This design was run with modified .lib files in place of the original ASAP7 PDK's. Gate delays, capacitances and power were changed (see the excerpt below), so these are not the results of the original ASAP7. The PDK's .lef, .gds and wire RC files are unchanged.

### config.mk
export PLATFORM = asap7
export DESIGN_NAME = conv_acc_sched_flat
export DESIGN_NICKNAME = d
export VERILOG_FILES = /design/src/rtl/conv_pkg.sv /design/src/rtl/conv_acc_sched_if.sv /design/src/rtl/conv_acc_beat_cnt.sv /design/src/rtl/conv_acc_sched.sv /design/src/flat_wrapper.sv
export SDC_FILE = /design/constraint.sdc
export NUM_CORES = 1
export LEC_CHECK = 0
export BC_NLDM_LIB_FILES = /design/modified/asap7sc7p5t_AO_RVT_FF_nldm_211120.lib /design/modified/asap7sc7p5t_INVBUF_RVT_FF_nldm_220122.lib /design/modified/asap7sc7p5t_OA_RVT_FF_nldm_211120.lib /design/modified/asap7sc7p5t_SIMPLE_RVT_FF_nldm_211120.lib /design/modified/asap7sc7p5t_SEQ_RVT_FF_nldm_220123.lib
export BUFFER_PORTS_ARGS = -buffer_cell BUFx3_ASAP7_75t_R
export CORE_MARGIN = 1
export CORE_UTILIZATION = 61
export CORNER = BC
export CTS_BUF_LIST = BUFx4_ASAP7_75t_R BUFx8_ASAP7_75t_R BUFx16f_ASAP7_75t_R
export DETAILED_ROUTE_END_ITERATION = 8
export MAX_ROUTING_LAYER = M5
export PLACE_DENSITY = 0.87
export SLEW_MARGIN = 20
export SYNTH_ARGS = -nofsm -noshare
export SYNTH_HDL_FRONTEND = slang
export SYNTH_SLANG_ARGS = --single-unit
### constraint.sdc
# times in ps, capacitances in fF
create_clock -name clk -period 800 [get_ports clk]
set_clock_uncertainty 10 [all_clocks]
set_input_delay 120 -clock clk [delete_from_list [all_inputs] [get_ports clk]]
set_output_delay 120 -clock clk [all_outputs]
set_load 1 [all_outputs]
### src/rtl/conv_pkg.sv
`default_nettype none
// ============================================================================
// Module      : conv_pkg
// Description : Shared types and constants for the conv_acc pass sequencer.
// Revision    : 1.0 - initial release
// ============================================================================
package conv_pkg;

    typedef enum logic [2:0] {
        IDLE  = 3'd0,
        START = 3'd1,
        RUN   = 3'd2,
        GAP   = 3'd3,
        DONE  = 3'd4
    } state_t;

    // Idle cycles between passes so conv_acc can turn its accumulators around
    localparam int GAP_CYCLES = 1;

endpackage
`default_nettype wire

### src/rtl/conv_acc_sched_if.sv
`default_nettype none
// ============================================================================
// Module      : conv_acc_sched_if
// Description : Command, conv_acc control and status bundle of the scheduler.
//               CONV_ACC_SCHED_PERF_EN adds the perf counter outputs.
// Revision    : 1.0 - initial release
// ============================================================================
interface conv_acc_sched_if #(
    parameter int AW = 8,
    parameter int SW = 11,
    parameter int KW = 8
);
    logic          cmd_valid;
    logic          cmd_ready;
    logic [SW-1:0] cmd_size;
    logic [KW-1:0] cmd_nk;
    logic [AW-1:0] cmd_base;
    logic          acc_start;
    logic          acc_first_k;
    logic          acc_last_k;
    logic [SW-1:0] acc_size;
    logic [AW-1:0] acc_base2;
    logic          acc_m_valid;
    logic          acc_s_valid;
    logic          feed_en;
    logic [KW-1:0] pass_idx;
    logic          busy;
    logic          done;
    logic          err;
`ifdef CONV_ACC_SCHED_PERF_EN
    logic [31:0]   perf_cycles;
    logic [KW-1:0] perf_passes;

    modport master (
        output cmd_valid, cmd_size, cmd_nk, cmd_base, acc_m_valid, acc_s_valid,
        input  cmd_ready, acc_start, acc_first_k, acc_last_k, acc_size, acc_base2,
        input  feed_en, pass_idx, busy, done, err, perf_cycles, perf_passes
    );
    modport slave (
        input  cmd_valid, cmd_size, cmd_nk, cmd_base, acc_m_valid, acc_s_valid,
        output cmd_ready, acc_start, acc_first_k, acc_last_k, acc_size, acc_base2,
        output feed_en, pass_idx, busy, done, err, perf_cycles, perf_passes
    );
`else
    modport master (
        output cmd_valid, cmd_size, cmd_nk, cmd_base, acc_m_valid, acc_s_valid,
        input  cmd_ready, acc_start, acc_first_k, acc_last_k, acc_size, acc_base2,
        input  feed_en, pass_idx, busy, done, err
    );
    modport slave (
        input  cmd_valid, cmd_size, cmd_nk, cmd_base, acc_m_valid, acc_s_valid,
        output cmd_ready, acc_start, acc_first_k, acc_last_k, acc_size, acc_base2,
        output feed_en, pass_idx, busy, done, err
    );
`endif
endinterface
`default_nettype wire

### src/rtl/conv_acc_beat_cnt.sv
`default_nettype none
// ============================================================================
// Module      : conv_acc_beat_cnt
// Description : Loadable W-bit beat counter; wraps to 0 on an enabled beat at term.
// Revision    : 1.0 - initial release
// ============================================================================
module conv_acc_beat_cnt #(
    parameter int W = 11
) (
    input  wire         clk,
    input  wire         rst,
    input  wire         load,
    input  wire [W-1:0] load_val,
    input  wire         en,
    input  wire [W-1:0] term,
    output logic        at_term
);

    logic [W-1:0] r_cnt;

    always_ff @(posedge clk) begin
        if (rst) begin
            r_cnt <= '0;
        end else if (load) begin
            r_cnt <= load_val;
        end else if (en) begin
            r_cnt <= at_term ? '0 : r_cnt + W'(1);
        end
    end

    assign at_term = (r_cnt == term);

endmodule
`default_nettype wire

### src/rtl/conv_acc_sched.sv
`default_nettype none
// ============================================================================
// Module      : conv_acc_sched
// Description : Pass sequencer for conv_acc: one start per input-channel pass,
//               beat counting for pass completion. Option: CONV_ACC_SCHED_PERF_EN.
// Revision    : 1.0 - initial release
// ============================================================================
module conv_acc_sched
    import conv_pkg::*;
#(
    parameter int AW = 8,
    parameter int SW = 11,
    parameter int KW = 8
) (
    input wire              clk,
    input wire              rst,
    conv_acc_sched_if.slave bus
);

    state_t        r_state;
    state_t        w_next;
    logic          r_first_k;
    logic          r_last_k;
    logic [SW-1:0] r_acc_size;
    logic [AW-1:0] r_acc_base2;
    logic [KW-1:0] r_pass_idx;
    logic [KW-1:0] r_nk;
    logic [3:0]    r_gap_cnt;
    logic          r_err;

    logic          w_accept;
    logic          w_size_zero;
    logic [KW-1:0] w_nk_eff;
    logic          w_beat;
    logic          w_run_beat;
    logic          w_at_term;
    logic          w_pass_end;
    logic          w_gap_end;
    logic [KW-1:0] w_pass_nxt;

    assign w_accept    = bus.cmd_valid && (r_state == IDLE);
    assign w_size_zero = (bus.cmd_size == '0);
    assign w_nk_eff    = (bus.cmd_nk == '0) ? KW'(1) : bus.cmd_nk;
    // Only the valid matching the pass type counts; the other is ignored
    assign w_beat      = r_last_k ? bus.acc_s_valid : bus.acc_m_valid;
    assign w_run_beat  = (r_state == RUN) && w_beat;
    assign w_pass_end  = w_run_beat && w_at_term;
    assign w_gap_end   = (r_gap_cnt == 4'(GAP_CYCLES - 1));
    assign w_pass_nxt  = r_pass_idx + KW'(1);

    conv_acc_beat_cnt #(
        .W (SW)
    ) u_beat_cnt (
        .clk      (clk),
        .rst      (rst),
        .load     (r_state != RUN),
        .load_val ('0),
        .en       (w_run_beat),
        .term     (r_acc_size - SW'(1)),
        .at_term  (w_at_term)
    );

    always_ff @(posedge clk) begin
        if (rst) begin
            r_state <= IDLE;
        end else begin
            r_state <= w_next;
        end
    end

    always_comb begin
        w_next = r_state;
        case (r_state)
            IDLE:    if (w_accept) w_next = w_size_zero ? DONE : START;
            START:   w_next = RUN;
            RUN:     if (w_pass_end) w_next = r_last_k ? DONE : GAP;
            GAP:     if (w_gap_end) w_next = START;
            DONE:    w_next = IDLE;
            default: w_next = IDLE;
        endcase
    end

    always_comb begin
        bus.cmd_ready = 1'b0;
        bus.acc_start = 1'b0;
        bus.feed_en   = 1'b0;
        bus.busy      = 1'b1;
        bus.done      = 1'b0;
        case (r_state)
            IDLE: begin
                bus.cmd_ready = 1'b1;
                bus.busy      = 1'b0;
            end
            START:   bus.acc_start = 1'b1;
            RUN:     bus.feed_en   = 1'b1;
            DONE:    bus.done      = 1'b1;
            default: ;
        endcase
    end

    // Pass descriptors only move on entry to START so conv_acc sees them stable
    always_ff @(posedge clk) begin
        if (rst) begin
            r_nk        <= '0;
            r_pass_idx  <= '0;
            r_first_k   <= 1'b0;
            r_last_k    <= 1'b0;
            r_acc_size  <= '0;
            r_acc_base2 <= '0;
        end else if ((r_state == IDLE) && (w_next == START)) begin
            r_nk        <= w_nk_eff;
            r_pass_idx  <= '0;
            r_first_k   <= 1'b1;
            r_last_k    <= (w_nk_eff == KW'(1));
            r_acc_size  <= bus.cmd_size;
            r_acc_base2 <= bus.cmd_base;
        end else if ((r_state == GAP) && (w_next == START)) begin
            r_pass_idx  <= w_pass_nxt;
            r_first_k   <= 1'b0;
            r_last_k    <= (w_pass_nxt == r_nk - KW'(1));
        end else if (w_next == IDLE) begin
            r_nk        <= '0;
            r_pass_idx  <= '0;
            r_first_k   <= 1'b0;
            r_last_k    <= 1'b0;
            r_acc_size  <= '0;
            r_acc_base2 <= '0;
        end
    end

    always_ff @(posedge clk) begin
        if (rst || (r_state != GAP)) begin
            r_gap_cnt <= '0;
        end else begin
            r_gap_cnt <= r_gap_cnt + 4'd1;
        end
    end

    always_ff @(posedge clk) begin
        if (rst) begin
            r_err <= 1'b0;
        end else if ((bus.acc_m_valid || bus.acc_s_valid) && (r_state != RUN)) begin
            r_err <= 1'b1;
        end
    end

    assign bus.acc_first_k = r_first_k;
    assign bus.acc_last_k  = r_last_k;
    assign bus.acc_size    = r_acc_size;
    assign bus.acc_base2   = r_acc_base2;
    assign bus.pass_idx    = r_pass_idx;
    assign bus.err         = r_err;

`ifdef CONV_ACC_SCHED_PERF_EN
    logic [31:0]   r_perf_cycles;
    logic [KW-1:0] r_perf_passes;

    always_ff @(posedge clk) begin
        if (rst || w_accept) begin
            r_perf_cycles <= '0;
            r_perf_passes <= '0;
        end else begin
            if ((r_state != IDLE) && (r_perf_cycles != '1)) begin
                r_perf_cycles <= r_perf_cycles + 32'd1;
            end
            if (w_pass_end && (r_perf_passes != '1)) begin
                r_perf_passes <= r_perf_passes + KW'(1);
            end
        end
    end

    assign bus.perf_cycles = r_perf_cycles;
    assign bus.perf_passes = r_perf_passes;
`endif

endmodule
`default_nettype wire

### src/flat_wrapper.sv
// flat-port wrapper written by rule: the top's interface ports become plain ports
module conv_acc_sched_flat import conv_pkg::*;
#(
    parameter int AW = 8,
    parameter int SW = 11,
    parameter int KW = 8
)
  (clk, rst, bus_cmd_valid, bus_cmd_size, bus_cmd_nk, bus_cmd_base, bus_acc_m_valid, bus_acc_s_valid, bus_cmd_ready, bus_acc_start, bus_acc_first_k, bus_acc_last_k, bus_acc_size, bus_acc_base2, bus_feed_en, bus_pass_idx, bus_busy, bus_done, bus_err);
  conv_acc_sched_if #(.AW(AW), .SW(SW), .KW(KW)) bus_i ();
  input wire clk;
  input wire rst;
  input wire logic [$bits(bus_i.cmd_valid)-1:0] bus_cmd_valid;
  input wire logic [$bits(bus_i.cmd_size)-1:0] bus_cmd_size;
  input wire logic [$bits(bus_i.cmd_nk)-1:0] bus_cmd_nk;
  input wire logic [$bits(bus_i.cmd_base)-1:0] bus_cmd_base;
  input wire logic [$bits(bus_i.acc_m_valid)-1:0] bus_acc_m_valid;
  input wire logic [$bits(bus_i.acc_s_valid)-1:0] bus_acc_s_valid;
  output wire logic [$bits(bus_i.cmd_ready)-1:0] bus_cmd_ready;
  output wire logic [$bits(bus_i.acc_start)-1:0] bus_acc_start;
  output wire logic [$bits(bus_i.acc_first_k)-1:0] bus_acc_first_k;
  output wire logic [$bits(bus_i.acc_last_k)-1:0] bus_acc_last_k;
  output wire logic [$bits(bus_i.acc_size)-1:0] bus_acc_size;
  output wire logic [$bits(bus_i.acc_base2)-1:0] bus_acc_base2;
  output wire logic [$bits(bus_i.feed_en)-1:0] bus_feed_en;
  output wire logic [$bits(bus_i.pass_idx)-1:0] bus_pass_idx;
  output wire logic [$bits(bus_i.busy)-1:0] bus_busy;
  output wire logic [$bits(bus_i.done)-1:0] bus_done;
  output wire logic [$bits(bus_i.err)-1:0] bus_err;
  assign bus_i.cmd_valid = bus_cmd_valid;
  assign bus_i.cmd_size = bus_cmd_size;
  assign bus_i.cmd_nk = bus_cmd_nk;
  assign bus_i.cmd_base = bus_cmd_base;
  assign bus_i.acc_m_valid = bus_acc_m_valid;
  assign bus_i.acc_s_valid = bus_acc_s_valid;
  assign bus_cmd_ready = bus_i.cmd_ready;
  assign bus_acc_start = bus_i.acc_start;
  assign bus_acc_first_k = bus_i.acc_first_k;
  assign bus_acc_last_k = bus_i.acc_last_k;
  assign bus_acc_size = bus_i.acc_size;
  assign bus_acc_base2 = bus_i.acc_base2;
  assign bus_feed_en = bus_i.feed_en;
  assign bus_pass_idx = bus_i.pass_idx;
  assign bus_busy = bus_i.busy;
  assign bus_done = bus_i.done;
  assign bus_err = bus_i.err;
  conv_acc_sched #(.AW(AW), .SW(SW), .KW(KW)) u_core (.clk(clk), .rst(rst), .bus(bus_i));
endmodule
### asap7_excerpts/config.mk
# Excerpt of asap7/config.mk
# The design's config.mk overrides what is set with ?=.
export DONT_USE_CELLS          = *x1p*_ASAP7* *xp*_ASAP7*
export DONT_USE_CELLS          += SDF* ICG*
export PLACE_DENSITY ?= 0.60
export MIN_ROUTING_LAYER       ?= M2
export MIN_CLK_ROUTING_LAYER   ?= M4
export MAX_ROUTING_LAYER       ?= M7
### asap7_excerpts/tech.lef
# Excerpt of asap7/lef/asap7_tech_1x_201209.lef
LAYER M2
  TYPE ROUTING ;
  DIRECTION HORIZONTAL ;
  WIDTH 0.018 ;
  PITCH 0.045 0.036 ;
END M2
LAYER M3
  TYPE ROUTING ;
  DIRECTION VERTICAL ;
  PITCH 0.036 ;
  WIDTH 0.018 ;
END M3
LAYER M4
  TYPE ROUTING ;
  DIRECTION HORIZONTAL ;
  PITCH 0.048 ;
  WIDTH 0.024 ;
END M4
LAYER M5
  TYPE ROUTING ;
  DIRECTION VERTICAL ;
  PITCH 0.048 ;
  WIDTH 0.024 ;
END M5
LAYER M6
  TYPE ROUTING ;
  DIRECTION HORIZONTAL ;
  PITCH 0.064 ;
  WIDTH 0.032 ;
END M6
LAYER M7
  TYPE ROUTING ;
  DIRECTION VERTICAL ;
  PITCH 0.064 ;
  WIDTH 0.032 ;
  TYPE ROUTING ;
  DIRECTION VERTICAL ;
END M7
# Excerpt of asap7/lef/asap7sc7p5t_28_R_1x_220121a.lef
SITE asap7sc7p5t
  CLASS CORE ;
  SIZE 0.054 BY 0.270 ;
END asap7sc7p5t
### asap7_excerpts/setRC.tcl
# Excerpt of asap7/setRC.tcl
# Resistance in kohm and capacitance in fF, per um of wire. Final timing uses extracted values instead.
set_layer_rc -layer M2 -resistance 4.62311E-02 -capacitance 1.84542E-01
set_layer_rc -layer M3 -resistance 3.63251E-02 -capacitance 1.53955E-01
set_layer_rc -layer M4 -resistance 2.03083E-02 -capacitance 1.89434E-01
set_layer_rc -layer M5 -resistance 1.93005E-02 -capacitance 1.71593E-01
set_layer_rc -layer M6 -resistance 1.18619E-02 -capacitance 1.76146E-01
set_layer_rc -layer M7 -resistance 1.25311E-02 -capacitance 1.47030E-01
set_wire_rc -signal -resistance 3.23151E-02 -capacitance 1.73323E-01
set_wire_rc -clock -resistance 5.13971E-02 -capacitance 1.44549E-01
### asap7_excerpts/modified/cells.lib
/* Modified .lib (not the original ASAP7 values) */
/* Excerpt of the modified library that the flow read. Cells: for some kinds of gate, the type with
   the most instances after synthesis (run 1). It also covers part of the worst setup path after
   synthesis (run 1). Some of that path's arcs have their delay table, with only the index points
   near the path's slews and loads. Of an arc's conditions, only those that set its delay on the
   path are kept. Further tables are examples, with their first few index points only. All files
   have the units and conditions of the first. Everything else is left out. */
/* /design/modified/asap7sc7p5t_AO_RVT_FF_nldm_211120.lib (modified) */
library (asap7sc7p5t_AO_RVT_FF_nldm_211120) {
  delay_model : table_lookup;
  capacitive_load_unit (1,ff);
  leakage_power_unit : "1pW";
  time_unit : "1ps";
  voltage_unit : "1V";
  nom_voltage : 0.77;
  lu_table_template (delay_template_7x7_x1) {
    variable_1 : input_net_transition;
    variable_2 : total_output_net_capacitance;
  }
  power_lut_template (power_template_7x7_x1) {
    variable_1 : input_transition_time;
    variable_2 : total_output_net_capacitance;
  }
  cell (AOI21x1_ASAP7_75t_R) {
    area : 0.11664;
    leakage_power () {
      value : 37.9725;
    }
    pin (Y) {
      direction : output;
      function : "(!A1 * !B) + (!A2 * !B)";
      timing () {
        related_pin : "B";
        timing_sense : negative_unate;
        timing_type : combinational;
        when : "(A1 * !A2)";
        cell_fall (delay_template_7x7_x1) {
          index_1 ("5, 10");
          index_2 ("0.36, 0.72, 1.44");
          values ( \
            "3.95578, 4.57856, 5.768", \
            "4.89048, 5.71, 7.1474" \
          );
        }
      }
      internal_power () {
        related_pin : "B";
        when : "(!A1 * !A2)";
        rise_power (power_template_7x7_x1) {
          index_1 ("5, 10, 20");
          index_2 ("0.36, 0.72, 1.44");
          values ( \
            "0.298816, 0.303215, 0.307788", \
            "0.293787, 0.296228, 0.300534", \
            "0.297693, 0.298566, 0.300133" \
          );
        }
      }
    }
    pin (A1) {
      direction : input;
      capacitance : 1.06622;
      rise_capacitance : 1.05202;
      fall_capacitance : 1.06622;
    }
    pin (A2) {
      direction : input;
      capacitance : 0.937202;
      rise_capacitance : 0.936402;
      fall_capacitance : 0.937202;
    }
    pin (B) {
      direction : input;
      capacitance : 1.06779;
      rise_capacitance : 1.06779;
      fall_capacitance : 1.06565;
    }
  }
}
/* /design/modified/asap7sc7p5t_INVBUF_RVT_FF_nldm_220122.lib (modified) */
library (asap7sc7p5t_INVBUF_RVT_FF_nldm_211120) {
  lu_table_template (delay_template_7x7_x1) {
    variable_1 : input_net_transition;
    variable_2 : total_output_net_capacitance;
  }
  cell (BUFx2_ASAP7_75t_R) {
    area : 0.0729;
    leakage_power () {
      value : 55.6663;
    }
    pin (Y) {
      direction : output;
      function : "A";
      timing () {
        related_pin : "A";
        timing_sense : positive_unate;
        timing_type : combinational;
        cell_fall (delay_template_7x7_x1) {
          index_1 ("10, 20");
          index_2 ("1.44, 2.88, 5.76");
          values ( \
            "19.8436, 22.7635, 27.7613", \
            "23.9694, 26.9008, 31.9022" \
          );
        }
      }
    }
    pin (A) {
      direction : input;
      capacitance : 0.605894;
      rise_capacitance : 0.605894;
      fall_capacitance : 0.605541;
    }
  }
  cell (INVx1_ASAP7_75t_R) {
    area : 0.04374;
    leakage_power () {
      value : 19.5697;
    }
    pin (Y) {
      direction : output;
      function : "!A";
      timing () {
        related_pin : "A";
        timing_sense : negative_unate;
        timing_type : combinational;
        cell_rise (delay_template_7x7_x1) {
          index_1 ("5, 10");
          index_2 ("0.72, 1.44");
          values ( \
            "4.68473, 6.46604", \
            "6.01789, 7.98289" \
          );
        }
      }
    }
    pin (A) {
      direction : input;
      capacitance : 0.731576;
      rise_capacitance : 0.731535;
      fall_capacitance : 0.731576;
    }
  }
}
/* /design/modified/asap7sc7p5t_OA_RVT_FF_nldm_211120.lib (modified) */
library (asap7sc7p5t_OA_RVT_FF_nldm_211120) {
  lu_table_template (delay_template_7x7_x1) {
    variable_1 : input_net_transition;
    variable_2 : total_output_net_capacitance;
  }
  cell (OA21x2_ASAP7_75t_R) {
    area : 0.10206;
    leakage_power () {
      value : 75.7715;
    }
    pin (Y) {
      direction : output;
      function : "(A1 * B) + (A2 * B)";
      timing () {
        related_pin : "A1";
        timing_sense : positive_unate;
        timing_type : combinational;
        cell_rise (delay_template_7x7_x1) {
          index_1 ("5, 10, 20");
          index_2 ("1.44, 2.88");
          values ( \
            "19.4095, 22.55", \
            "21.2232, 24.3643", \
            "24.7004, 27.8092" \
          );
        }
      }
    }
    pin (A1) {
      direction : input;
      capacitance : 0.439033;
      rise_capacitance : 0.433185;
      fall_capacitance : 0.439033;
    }
    pin (A2) {
      direction : input;
      capacitance : 0.460428;
      rise_capacitance : 0.460428;
      fall_capacitance : 0.460379;
    }
    pin (B) {
      direction : input;
      capacitance : 0.451788;
      rise_capacitance : 0.451788;
      fall_capacitance : 0.446769;
    }
  }
}
/* /design/modified/asap7sc7p5t_SIMPLE_RVT_FF_nldm_211120.lib (modified) */
library (asap7sc7p5t_SIMPLE_RVT_FF_nldm_250407) {
  lu_table_template (delay_template_7x7) {
    variable_1 : input_net_transition;
    variable_2 : total_output_net_capacitance;
  }
  power_lut_template (power_template_7x7) {
    variable_1 : input_transition_time;
    variable_2 : total_output_net_capacitance;
  }
  cell (AND3x1_ASAP7_75t_R) {
    area : 0.08748;
    cell_leakage_power : 52.2307;
    leakage_power () {
      value : 52.2307;
    }
    pin (Y) {
      direction : output;
      function : "(A * B * C)";
      timing () {
        related_pin : "C";
        timing_sense : positive_unate;
        timing_type : combinational;
        cell_rise (delay_template_7x7) {
          index_1 ("5, 10");
          index_2 ("0.72, 1.44, 2.88");
          values ( \
            "15.0783, 17.3707, 21.2885", \
            "15.6675, 17.9558, 21.8758" \
          );
        }
      }
    }
    pin (A) {
      direction : input;
      capacitance : 0.607589;
      rise_capacitance : 0.606752;
      fall_capacitance : 0.607589;
    }
    pin (B) {
      direction : input;
      capacitance : 0.569576;
      rise_capacitance : 0.569576;
      fall_capacitance : 0.559187;
    }
    pin (C) {
      direction : input;
      capacitance : 0.600238;
      rise_capacitance : 0.600238;
      fall_capacitance : 0.589135;
    }
  }
  cell (NAND2x1_ASAP7_75t_R) {
    area : 0.08748;
    cell_leakage_power : 53.3066;
    leakage_power () {
      value : 53.3066;
    }
    pin (Y) {
      direction : output;
      function : "(!A) + (!B)";
      timing () {
        related_pin : "A";
        timing_sense : negative_unate;
        timing_type : combinational;
        cell_rise (delay_template_7x7) {
          index_1 ("5, 10");
          index_2 ("0.72, 1.44");
          values ( \
            "8.84063, 11.1232", \
            "10.7091, 13.0053" \
          );
        }
      }
    }
    pin (A) {
      direction : input;
      capacitance : 0.798445;
      rise_capacitance : 0.798445;
      fall_capacitance : 0.773529;
    }
    pin (B) {
      direction : input;
      capacitance : 0.799607;
      rise_capacitance : 0.798416;
      fall_capacitance : 0.799607;
    }
  }
  cell (NOR2x1_ASAP7_75t_R) {
    area : 0.08748;
    cell_leakage_power : 22.9365;
    leakage_power () {
      value : 22.9365;
    }
    pin (Y) {
      direction : output;
      function : "(!A * !B)";
      timing () {
        related_pin : "A";
        timing_sense : negative_unate;
        timing_type : combinational;
        cell_rise (delay_template_7x7) {
          index_1 ("5, 10");
          index_2 ("0.72, 1.44, 2.88");
          values ( \
            "9.33562, 11.9348, 17.0185", \
            "11.0125, 13.6947, 18.8038" \
          );
        }
      }
    }
    pin (A) {
      direction : input;
      capacitance : 1.01318;
      rise_capacitance : 0.979058;
      fall_capacitance : 1.01318;
    }
    pin (B) {
      direction : input;
      capacitance : 1.0269;
      rise_capacitance : 1.0269;
      fall_capacitance : 1.02507;
    }
  }
  cell (OR3x1_ASAP7_75t_R) {
    area : 0.08748;
    cell_leakage_power : 35.6753;
    leakage_power () {
      value : 35.6753;
    }
    pin (Y) {
      direction : output;
      function : "(A) + (B) + (C)";
    }
    pin (A) {
      direction : input;
      capacitance : 0.516419;
      rise_capacitance : 0.516419;
      fall_capacitance : 0.515449;
    }
    pin (B) {
      direction : input;
      capacitance : 0.484418;
      rise_capacitance : 0.475153;
      fall_capacitance : 0.484418;
    }
    pin (C) {
      direction : input;
      capacitance : 0.510552;
      rise_capacitance : 0.500199;
      fall_capacitance : 0.510552;
    }
  }
  cell (OR5x1_ASAP7_75t_R) {
    area : 0.11664;
    pin (Y) {
      direction : output;
      function : "(A) + (B) + (C) + (D) + (E)";
      timing () {
        related_pin : "C";
        timing_sense : positive_unate;
        timing_type : combinational;
        cell_fall (delay_template_7x7) {
          index_1 ("10, 20");
          index_2 ("1.44, 2.88");
          values ( \
            "47.0622, 54.2231", \
            "49.5529, 56.7105" \
          );
        }
      }
    }
    pin (A) {
      direction : input;
      capacitance : 0.448199;
      rise_capacitance : 0.448199;
      fall_capacitance : 0.446694;
    }
    pin (B) {
      direction : input;
      capacitance : 0.412758;
      rise_capacitance : 0.403756;
      fall_capacitance : 0.412758;
    }
    pin (C) {
      direction : input;
      capacitance : 0.411174;
      rise_capacitance : 0.401736;
      fall_capacitance : 0.411174;
    }
    pin (D) {
      direction : input;
      capacitance : 0.411495;
      rise_capacitance : 0.401324;
      fall_capacitance : 0.411495;
    }
    pin (E) {
      direction : input;
      capacitance : 0.443703;
      rise_capacitance : 0.432884;
      fall_capacitance : 0.443703;
    }
  }
  cell (XNOR2x2_ASAP7_75t_R) {
    area : 0.16038;
    cell_leakage_power : 117.317;
    leakage_power () {
      value : 117.317;
    }
    pin (Y) {
      direction : output;
      function : "(A * B) + (!A * !B)";
      internal_power () {
        related_pin : "B";
        rise_power (power_template_7x7) {
          index_1 ("5, 10");
          index_2 ("1.44, 2.88");
          values ( \
            "1.3197, 1.34052", \
            "1.30709, 1.32667" \
          );
        }
      }
    }
    pin (A) {
      direction : input;
      capacitance : 0.909082;
      rise_capacitance : 0.903697;
      fall_capacitance : 0.909082;
    }
    pin (B) {
      direction : input;
      capacitance : 0.852046;
      rise_capacitance : 0.852046;
      fall_capacitance : 0.771302;
    }
  }
  cell (XOR2x2_ASAP7_75t_R) {
    area : 0.16038;
    pin (Y) {
      direction : output;
      function : "(A * !B) + (!A * B)";
      timing () {
        related_pin : "B";
        timing_sense : non_unate;
        timing_type : combinational;
        cell_rise (delay_template_7x7) {
          index_1 ("10, 20, 40, 80");
          index_2 ("1.44, 2.88");
          values ( \
            "35.0411, 38.6646", \
            "39.1262, 42.7465", \
            "45.2379, 48.8421", \
            "54.1472, 57.7562" \
          );
        }
      }
    }
    pin (A) {
      direction : input;
      capacitance : 0.836494;
      rise_capacitance : 0.771724;
      fall_capacitance : 0.836494;
    }
    pin (B) {
      direction : input;
      capacitance : 0.908662;
      rise_capacitance : 0.908662;
      fall_capacitance : 0.903168;
    }
  }
}
/* /design/modified/asap7sc7p5t_SEQ_RVT_FF_nldm_220123.lib (modified) */
library (asap7sc7p5t_SEQ_RVT_FF_nldm_220123) {
  lu_table_template (delay_template_7x7) {
    variable_1 : input_net_transition;
    variable_2 : total_output_net_capacitance;
  }
  power_lut_template (passive_power_template_7x1) {
    variable_1 : input_transition_time;
  }
  cell (DFFHQNx1_ASAP7_75t_R) {
    area : 0.2916;
    leakage_power () {
      value : 103.982;
    }
    pin (QN) {
      direction : output;
      function : "IQN";
      timing () {
        related_pin : "CLK";
        timing_sense : non_unate;
        timing_type : rising_edge;
        cell_rise (delay_template_7x7) {
          index_1 ("5, 10, 20");
          index_2 ("0.72, 1.44");
          values ( \
            "36.1177, 39.6822", \
            "37.8007, 41.3227", \
            "40.5441, 44.1108" \
          );
        }
      }
    }
    pin (CLK) {
      direction : input;
      capacitance : 0.459369;
      rise_capacitance : 0.455355;
      fall_capacitance : 0.459369;
      internal_power () {
        when : "(!D * !QN)";
        fall_power (passive_power_template_7x1) {
          index_1 ("5, 10, 20");
          values ( \
            "0.562052, 0.557515, 0.553478" \
          );
        }
      }
    }
    pin (D) {
      direction : input;
      capacitance : 0.546788;
      rise_capacitance : 0.546788;
      fall_capacitance : 0.544945;
    }
    ff (IQN,IQNN) {
      clocked_on : "CLK";
      next_state : "!D";
    }
  }
}
# results with the modified .lib
# Use of the excerpt's cells after synthesis (run 1)

Instances and area:

| cell                          | number | area (µm²) |
|---|---|---|
| DFFHQNx1                      | 56     | 16.330 |
| INVx1                         | 41     | 1.793 |
| NAND2x1                       | 32     | 2.799 |
| OR3x1                         | 29     | 2.537 |
| XNOR2x2                       | 27     | 4.330 |
| AOI21x1                       | 27     | 3.149 |
| AND3x1                        | 22     | 1.925 |
| BUFx2                         | 15     | 1.094 |
| OA21x2                        | 12     | 1.225 |
| NOR2x1                        | 11     | 0.962 |
| XOR2x2                        | 9      | 1.443 |
| OR5x1                         | 8      | 0.933 |
| types not in the excerpt (18) | 94     | 10.046 |
| total                         | 383    | 48.566 |

# Cell delays on the worst setup path before layout (run 1)

OpenSTA, ideal clock, no wires.

Kind: input to register
Arrival at the input port: 120.0 ps

Arc by arc:

| cell    | arc    | edge in and out | input slew (ps) | fanout | output load (fF) | cell delay (ps) |
|---|---|---|---|---|---|---|
| AND2x2  | B to Y | rise to rise    | 0.0             | 2      | 1.61             | 11.8 |
| AOI21x1 | B to Y | rise to fall    | 8.2             | 1      | 0.41             | 4.7 |
| OR5x1   | D to Y | fall to fall    | 8.9             | 1      | 0.61             | 43.4 |
| BUFx2   | A to Y | fall to fall    | 15.2            | 7      | 4.06             | 26.9 |
| OR5x1   | C to Y | fall to fall    | 17.6            | 2      | 1.46             | 49.1 |
| XOR2x2  | B to Y | fall to rise    | 21.9            | 1      | 0.60             | 37.6 |
| AND3x1  | C to Y | rise to rise    | 9.2             | 1      | 0.55             | 15.0 |

Data arrival time: 308.5 ps
Data required time: 773.8 ps
Path slack: 465.3 ps

# results with the modified .lib
==> results.md, run 1 <==
* Synth Warn # at 1
* CP Capture Type: output port
* TritonRoute pass-1 iters at 4
* Yosys reg bits at 56
* TritonCTS Sinks at 56
* Design area at 55.6 µm²
* H-tree depth at 2
* # Post-CTS Setup Buffers at 0
* Hold Path Origin: u_core.bus.acc_base2[4]
* Slew Viols, Final at 0
* Leading post-synthesis cells by cell area: DFFHQNx1 34%, XNOR2x2 8.9%, AOI21x1 6.5%
* Final WL at 914 µm
* Worst path bufs/invs at 3
* Hpwl dp at 701 µm
* Top FF cell, synth: DFFHQNx1
* Cts repair resizes at 0
* Insertion delay to the later sink of the worst-skew pair at 60 ps
* RR Endpoint: u_core.u_beat_cnt.r_cnt[10]
* Reg clk slew, reported paths at 28 ps
* Global routing usage on M3 at 20.1%
* M4 Usage GRT at 2.66%
* RSZ-0062 raised after global routing: false
* Die area at 119 µm²
* CP Class: flip-flop to output port
* Most common cell in the netlist: DFFHQNx1
* Final min period at 336 ps
* Total global-route track usage at 12.4%
* First-pass GRT wire length at 1540 µm
* Post-synth ARST share at 0%
* Worst Hold End: u_core.bus.acc_base2[4]
* Distinct cells, synth at 30
* Setup slack after layout at 464 ps
* Synthesized area at 48.6 µm²
* Commonest cells in the netlist: 56 x DFFHQNx1, 41 x INVx1, 32 x NAND2x1
* Die width at 10.9 µm
* Via count at 3,629
* 1st-iter DRT viols at 100
* Ratio of cells with drive above 1 in the final layout at 35.2%
* CP max-delay cell: DFFHQNx1
* Status: finished clean
* R2R setup slack at 493 ps
* # diodes at 0
* Worst VDD drop at 1.09 mV
* Number of global-route vias before repair at 3,448
* Largest net degree at the start of global routing at 42
* Die Ht at 10.9 µm
* Setup TNS at 0 ps
* # IOs at 67
* Core area at 76.5 µm²
* Slew HR at 65.9%
* Hold Crit Class: flip-flop to flip-flop
* Final net count at 471
* GRT M2 Usage at 20.7%
* WP data arrival at 206 ps
* Final setup viols at 0
* Worst slew pin tran at 109 ps
* Antenna-violating nets left at 0
* DRC errors left at 0
* Hold Path Depth at 2
* Cells after Synth at 383
* Power Density at 3530 mW/mm²
* Area leader, netlist: DFFHQNx1
* DR vias/cell at 7.20
* Reg2Reg Launch Point: u_core.r_state[2]
* Clock root cell: BUFx4
* Clk buf depth at 2
* CTS tree: built
* Hold Violations, Final at 0
* Yosys top cell area share at 33.6%
* Syn_area_per_cell at 0.127 µm²
* Num CTS Buffers at 5
* CP Max Fanout at 7
* Total of max-cap violations at 0
* CTS hold repair buffers at 0
* Fillers at 406
* Area growth syn-to-layout at 14.5%
* Startpoint types: flip-flop
* Place WS at 447 ps
* Critical path's largest stage delay at 56 ps
* Buffers on Ports at 66
* Highest Clock Rate at 2.97 GHz
* Final cycle utilization of the critical path at 42.1%
* Initial Util at 63.5%
* Overflow left after global routing at 0
* Seq/Total Area, Yosys at 33.6%
* Post-DR wirelength/cell at 1.81 µm
* Crit-path cells: INVx1 > OR3x1 > INVx2 > BUFx3
* Crit path max-delay family: flip-flops
* Cell Rows at 32
* Leak at 24.0 nW
* Post-Syn Nets at 415
* Placement Cell Area at 54.9 µm²
* GPL Wtd Cong at 0.604
* Layer with the highest usage: M2
* FF-to-FF path depth at 6
* Critical path data required time at 670 ps
-- cells in the final DEF (no fill, tap or decap), types with 7 or more instances in the layout --
| master | Yosys | routed |
|---|---|---|
| BUFx3 | 0 | 66 |
| DFFHQNx1 | 56 | 56 |
| INVx1 | 41 | 41 |
| NAND2x1 | 32 | 32 |
| OR3x1 | 29 | 29 |
| AOI21x1 | 27 | 27 |
| XNOR2x2 | 27 | 27 |
| AND3x1 | 22 | 22 |
| AND2x2 | 21 | 21 |
| AND4x1 | 15 | 15 |
| OA21x2 | 12 | 12 |
| NOR2x1 | 11 | 11 |
| OR4x1 | 11 | 11 |
| AO21x1 | 10 | 10 |
| XOR2x2 | 9 | 9 |
| OR5x1 | 8 | 8 |
| AO32x1 | 7 | 7 |
-- how the worst max path moves through the flow --
stage	slack (ps)	start	cells past startpoint	endpoint
after floorplan	465	bus_acc_m_valid	7	u_core.u_beat_cnt.r_cnt[10]
after global placement	449	bus_cmd_size[2]	6	u_core.bus.acc_base2[4]
after detailed placement	447	bus_acc_m_valid	7	u_core.u_beat_cnt.r_cnt[10]
after CTS	464	u_core.r_state[2]	4	bus_feed_en
after global routing	455	u_core.r_state[2]	4	bus_feed_en
final	464	u_core.r_state[2]	4	bus_feed_en
-- worst min-delay path: stages (launching register included) --
cell and delay [ps]:
DFFHQNx1 42, OR3x1 18, AOI21x1 6
-- logic make-up after synthesis --
| group | synth area share [%] |
|---|---|
| compound gates | 17.4 |
| xor+xnor | 12.2 |
| buf+inv | 6.57 |
| flops | 33.6 |
| simple gates | 30.2 |
-- registers in the layout (all words and copies together), names as in the netlist --
signal and cells:
u_core.bus.acc_base2 8, u_core.bus.err 1, u_core.u_beat_cnt.r_cnt 11, u_core.r_nk 8, u_core.bus.acc_size 11, u_core.bus.acc_first_k 1
u_core.r_state 3, u_core.bus.acc_last_k 1, u_core.bus.pass_idx 8, u_core.r_gap_cnt 4
-- final cells by class --
cell class,instances,area (µm²),share of cell area [%]
multi-input cells,268,29.0,52.2
flip-flops and latches,56,16.3,29.4
repair buffers,66,5.77,10.4
well taps,64,1.87,3.36
inverters,42,1.85,3.33
clock buffers,6,0.612,1.10
clock inverters,2,0.131,0.236
-- power by group --
group          switching (mW)  internal [mW]
Combinational          0.0261         0.0327
Sequential            0.00440         0.0848
Clock                  0.0319         0.0165
-- stage by stage --
| stage | hold slack, ps | utilization [%] | instances | power [mW] |
|---|---|---|---|---|
| 2_1_floorplan | 37.2 | - | 383 | 0.139 |
| 3_3_place_gp | 38.1 | 71.7 | 496 | 0.150 |
| 3_5_place_dp | 39.9 | 71.7 | 496 | 0.151 |
| 4_1_cts | 41.3 | 72.7 | 504 | 0.196 |
| 5_1_grt | 43.4 | 72.7 | 504 | 0.202 |
| 6_report | 41.4 | 72.7 | 504 | 0.196 |
-- routing by layer --
layer / routed length (µm) / vias up
M6: 0 / 0
M4: 76 / 53
M7: 0 / -
M1: - / 1436
M3: 470 / 228
M5: 33 / 0
M2: 334 / 1912
No activity file was read; power rests on OpenSTA's default activity.
==> inputs of run 2 (changes only) <==
--- a/config.mk
+++ b/config.mk
@@ -8,12 +8,12 @@
 export BC_NLDM_LIB_FILES = /design/modified/asap7sc7p5t_AO_RVT_FF_nldm_211120.lib /design/modified/asap7sc7p5t_INVBUF_RVT_FF_nldm_220122.lib /design/modified/asap7sc7p5t_OA_RVT_FF_nldm_211120.lib /design/modified/asap7sc7p5t_SIMPLE_RVT_FF_nldm_211120.lib /design/modified/asap7sc7p5t_SEQ_RVT_FF_nldm_220123.lib
 export BUFFER_PORTS_ARGS = -buffer_cell BUFx3_ASAP7_75t_R
 export CORE_MARGIN = 1
-export CORE_UTILIZATION = 61
+export CORE_UTILIZATION = 51
 export CORNER = BC
 export CTS_BUF_LIST = BUFx4_ASAP7_75t_R BUFx8_ASAP7_75t_R BUFx16f_ASAP7_75t_R
 export DETAILED_ROUTE_END_ITERATION = 8
 export MAX_ROUTING_LAYER = M5
-export PLACE_DENSITY = 0.87
+export PLACE_DENSITY = 0.78
 export SLEW_MARGIN = 20
 export SYNTH_ARGS = -nofsm -noshare
 export SYNTH_HDL_FRONTEND = slang
==> constraint.sdc (replaced) <==
# times in ps, capacitances in fF
create_clock -name clk -period 300 [get_ports clk]
set_clock_uncertainty 10 [all_clocks]
set_input_delay 45 -clock clk [delete_from_list [all_inputs] [get_ports clk]]
set_output_delay 45 -clock clk [all_outputs]
set_load 1 [all_outputs]
# results with the modified .lib
==> results.md, run 2 (synthesis gave the netlist of run 1 again) <==
* CP Capture Type: flip-flop
* Fillers at 502
* Die Ht at 11.8 µm
* Die width at 11.8 µm
* DR WL M3 at 489 µm
* # Post-CTS Setup Buffers at 0
* FF/Latch Area at 16.3 µm²
* Fin Hold WS at 8.06 ps
* Routed wl M4 at 82 µm
* Insertion delay to the later sink of the worst-skew pair at 59 ps
* Sw Ratio at 32.0%
* # IOs at 67
* Multi-input gate area at 29.1 µm²
* Area growth syn-to-layout at 24.5%
* Clk buf depth at 2
* H-tree depth at 2
* Critical path data required time at 350 ps
* Reg power frac at 44.2%
* TritonRoute pass-1 iters at 3
* Crit-path cells: AND5x1 > AND3x1 > XNOR2x2 > OR5x1 > OR5x2 > AND4x1
* Final WL at 982 µm
* Status: finished clean
* Slew HR at 64.1%
* Overflow left after global routing at 0
* CTS tree: built
* CP max-delay cell: OR5x2
* First-pass GRT wire length at 1630 µm
* Worst VDD drop at 2.89 mV
* Most frequent cells in the layout: 85 x BUFx3, 55 x DFFHQNx1, 41 x INVx1
* Via count at 3,824
* Hpwl dp at 735 µm
* DR vias/cell at 6.72
* Slew Viols, Final at 0
* WP data arrival at 343 ps
* Core area at 91.9 µm²
* Hold Violations, Final at 0
* Cell Rows at 35
* Final setup viols at 0
* Worst slew pin tran at 115 ps
* Leak at 26.9 nW
* Final net count at 531
* Antenna-violating nets left at 0
* Ratio of cells with drive above 1 in the final layout at 43.3%
* Clk pwr share at 23.0%
* DRC errors left at 0
* GPL Wtd Cong at 0.630
* Reg clk slew, reported paths at 29 ps
* RSZ-0062 raised after global routing: false
* Number of global-route vias before repair at 3,699
* Clock root cell: BUFx4
* Hold Crit Class: primary input to flip-flop
* Largest net degree at the start of global routing at 37
* Post-DR wirelength/cell at 1.73 µm
* Final cycle utilization of the critical path at 97.8%
* Critical path's largest stage delay at 72 ps
* 1st-iter DRT viols at 89
* Initial Util at 52.9%
* Die area at 138 µm²
* P_sw at 0.171 mW
* Total global-route track usage at 11.5%
* Comb power frac at 32.8%
* CP Max Fanout at 10
* TritonCTS Sinks at 56
* CP Class: flip-flop to flip-flop
* Highest Clock Rate at 3.41 GHz
* Final min period at 294 ps
* M2 Wirelength at 369 µm
* Num CTS Buffers at 5
* Buffers on Ports at 66
* # diodes at 0
* Total of max-cap violations at 0
* Internal power at 0.363 mW
* Setup TNS at 0 ps
* Power Density at 8840 mW/mm²
* Startpoint types: flip-flop
* Most common cell after layout, fill and taps aside: BUFx3
run 2: cell types whose count changed in the layout (fill, tap and decap cells not counted), sizes merged:
cell,change
BUF,+59
run 2: path summary, 6_finish.rpt:
path	depth (start not counted)	slack, ps	startpoint	to
min reg2reg	2	41	u_core.r_gap_cnt[2]	u_core.r_gap_cnt[2]
max	6	6	u_core.bus.acc_size[2]	u_core.u_beat_cnt.r_cnt[8]
max reg2reg	6	6	u_core.bus.acc_size[2]	u_core.u_beat_cnt.r_cnt[8]
min	4	8	bus_cmd_nk[4]	u_core.r_nk[4]
run 2: stage by stage:
stage	cell area [µm²]	utilization (%)	std cells	worst slack, ps	power [mW]
global placement	56.8	61.9	522	6.27	0.407
global route	60.4	65.8	569	2.00	0.552
detailed placement	56.8	61.9	522	0.996	0.408
CTS	60.4	65.8	569	2.98	0.537
finish	60.4	65.8	569	6.49	0.534
floorplan	48.6	-	383	-6.93	0.371
run 2: power groups by stage:
stage	combinational (mW)	sequential [mW]	clock, mW
after floorplan	0.126	0.245	0
after global placement	0.163	0.244	0
after detailed placement	0.164	0.244	0
after CTS	0.175	0.236	0.126
after global routing	0.183	0.237	0.132
final	0.175	0.236	0.123
run 2: what timing repair did:
| action | CTS | global route |
|---|---|---|
| endpoints found under the hold margin | 27 | 0 |
| gates resized for setup | 0 | 2 |
| setup endpoints to repair | 0 | 11 |
| hold buffers | 40 | 0 |
run 2: area by class of cell:
type	count	area share [%]
clock buffer	5	0.844
inverter	42	3.06
multi-input combinational	268	48.1
sequential	56	27.0
tap	70	3.38
clock inverter	2	0.241
timing repair buffer	126	17.4
run 2: per-layer routing:
| layer | track usage, % | part of all wire (%) | vias up |
|---|---|---|---|
| M7 | - | 0 | - |
| M6 | - | 0 | 0 |
| M5 | 2.63 | 4.1 | 0 |
| M4 | 2.78 | 8.4 | 52 |
| M3 | 18.3 | 50 | 184 |
| M2 | 19.0 | 38 | 2032 |
| M1 | - | - | 1556 |
run 2: critical path, delay by kind of cell (launching register included):
family                    cells  cell delay, ps
and+or+nand+nor               5             190
DFF                           1              56
xor gates and xnor gates      1              35
==> inputs of run 3 (changes only) <==
==> constraint.sdc (replaced) <==
# times in ps, capacitances in fF
create_clock -name clk -period 300 [get_ports clk]
set_clock_uncertainty 10 [all_clocks]
set_input_delay 30 -clock clk [delete_from_list [all_inputs] [get_ports clk]]
set_output_delay 30 -clock clk [all_outputs]
set_load 1 [all_outputs]
# results with the modified .lib
==> results.md, run 3 (synthesis gave the netlist of run 1 again) <==
* Place WS at 0.0316 ps
* DR vias/cell at 6.66
* CP Max Fanout at 3
* Reg2Reg Launch Point: u_core.u_beat_cnt.r_cnt[6]
* Area growth syn-to-layout at 28.4%
* Leak at 27.6 nW
* Setup slack after layout at 5.86 ps
* FF-to-FF path depth at 6
* Post-DR wirelength/cell at 1.73 µm
* Status: finished clean
* CP endpoint: u_core.r_state[1]
* Antenna-violating nets left at 0
* Reg clk slew, reported paths at 29 ps
* CTS tree: built
* Final net count at 555
* Worst VDD drop at 3.21 mV
* Final setup viols at 0
* Hold Crit Class: primary input to flip-flop
* Fillers at 477
* First-pass GRT wire length at 1710 µm
* Number of global-route vias before repair at 3,884
* Die Ht at 11.8 µm
* Initial Util at 52.9%
* 1st-iter DRT viols at 62
* Die area at 138 µm²
* Power Density at 8980 mW/mm²
* R2R setup slack at 6 ps
* Worst slew pin tran at 127 ps
* Final cycle utilization of the critical path at 98.0%
* # IOs at 67
* # diodes at 0
* Via count at 3,959
* Total of max-cap violations at 0
* Cell Rows at 35
* DRC errors left at 0
* Slew HR at 60.2%
* Layout Cells excl Fill at 594
* Slew Viols, Final at 0
* Final min period at 294 ps
* Buffers on Ports at 66
* WP data arrival at 344 ps
* GPL Wtd Cong at 0.630
* Hold Violations, Final at 0
* Placed cells at 521
* Clk buf depth at 2
* Ratio of cells with drive above 1 in the final layout at 46.0%
* Critical path data required time at 350 ps
* Clock root cell: BUFx4
* Insertion delay to the later sink of the worst-skew pair at 60 ps
* Placement Cell Area at 56.7 µm²
* TritonCTS Sinks at 56
* Largest net degree at the start of global routing at 42
* H-tree depth at 2
* Most common cell after layout, fill and taps aside: BUFx3
* Total global-route track usage at 12.2%
* RSZ-0062 raised after global routing: false
* Num CTS Buffers at 5
* TritonRoute pass-1 iters at 4
* Startpoint types: flip-flop
* Design area at 62.3 µm²
* CP Capture Type: flip-flop
* Fin Hold WS at 2.27 ps
* Core area at 91.9 µm²
* Hpwl dp at 748 µm
* Most frequent cells in the layout: 85 x BUFx3, 65 x BUFx2, 55 x DFFHQNx1
* Overflow left after global routing at 0
* Final WL at 1030 µm
* RR Endpoint: u_core.r_state[1]
* CP Launch Point: u_core.u_beat_cnt.r_cnt[6]
* Total Power at 0.560 mW
* CP Class: flip-flop to flip-flop
* Die width at 11.8 µm
* Highest Clock Rate at 3.40 GHz
-- run 3: cell count changes in the layout (fill, tap and decap cells not counted) --
cell    previous run  this run
BUFx2             40        65
BUFx6f             1         0
BUFx8              0         1
INVx3              2         1
INVx6              0         1
-- run 3: through the flow --
step / TNS [ps] / util (%)
2_1_floorplan: -6.93 / -
3_5_place_dp: 0 / 61.7
6_report: 0 / 67.9
5_1_grt: 0 / 67.9
3_3_place_gp: 0 / 61.7
4_1_cts: 0 / 67.8
-- run 3: worst min path at each step --
stage                        startpoint                      end  slack, ps  cells past startpoint
floorplan               bus_cmd_base[2]  u_core.bus.acc_base2[2]         24                      2
global placement    u_core.r_gap_cnt[2]      u_core.r_gap_cnt[2]         38                      2
detailed placement      bus_cmd_base[6]  u_core.bus.acc_base2[6]         40                      3
CTS                                 rst   u_core.bus.acc_first_k          1                      3
global route                        rst   u_core.bus.acc_first_k          3                      3
finish                    bus_cmd_valid   u_core.bus.acc_size[4]          2                      4
-- run 3: critical path: stages (launching register included) --
cell	delay [ps]
DFFHQNx1	52
XNOR2x1	30
OR5x1	44
OA211x2	37
OR5x1	44
OR4x1	44
OA211x2	35
-- run 3: repair_timing --
action	in CTS	in global routing
setup endpoints to repair	0	11
gates resized for setup	0	2
hold buffers	65	0
hold endpoints to repair	32	0
setup buffers	0	0
-- run 3: per-layer routing --
| layer | track usage (%) | wire length, µm | up-vias |
|---|---|---|---|
| M3 | 20.6 | 537 | 213 |
| M4 | 2.78 | 79 | 52 |
| M7 | - | 0 | - |
| M1 | - | - | 1604 |
| M5 | 2.33 | 34 | 0 |
| M6 | - | 0 | 0 |
| M2 | 19.3 | 378 | 2090 |
-- run 3: power by group --
part | total, mW | internal, mW | switching (mW) | leakage (nW)
clock network | 0.143 | 0.0531 | 0.0900 | 0.429
registers | 0.236 | 0.226 | 0.00964 | 6.36
logic | 0.180 | 0.102 | 0.0788 | 20.9
-- run 3: final cells by class --
| cell class | count | area [µm²] | area share, % |
|---|---|---|---|
| Clock inverter | 2 | 0.190 | 0.304 |
| Inverter | 42 | 1.85 | 2.97 |
| Multi-Input combinational cell | 268 | 29.1 | 46.6 |
| Timing Repair Buffer | 150 | 12.2 | 19.5 |
| Clock buffer | 6 | 0.685 | 1.10 |
| Sequential cell | 56 | 16.3 | 26.2 |
| Tap cell | 70 | 2.04 | 3.27 |
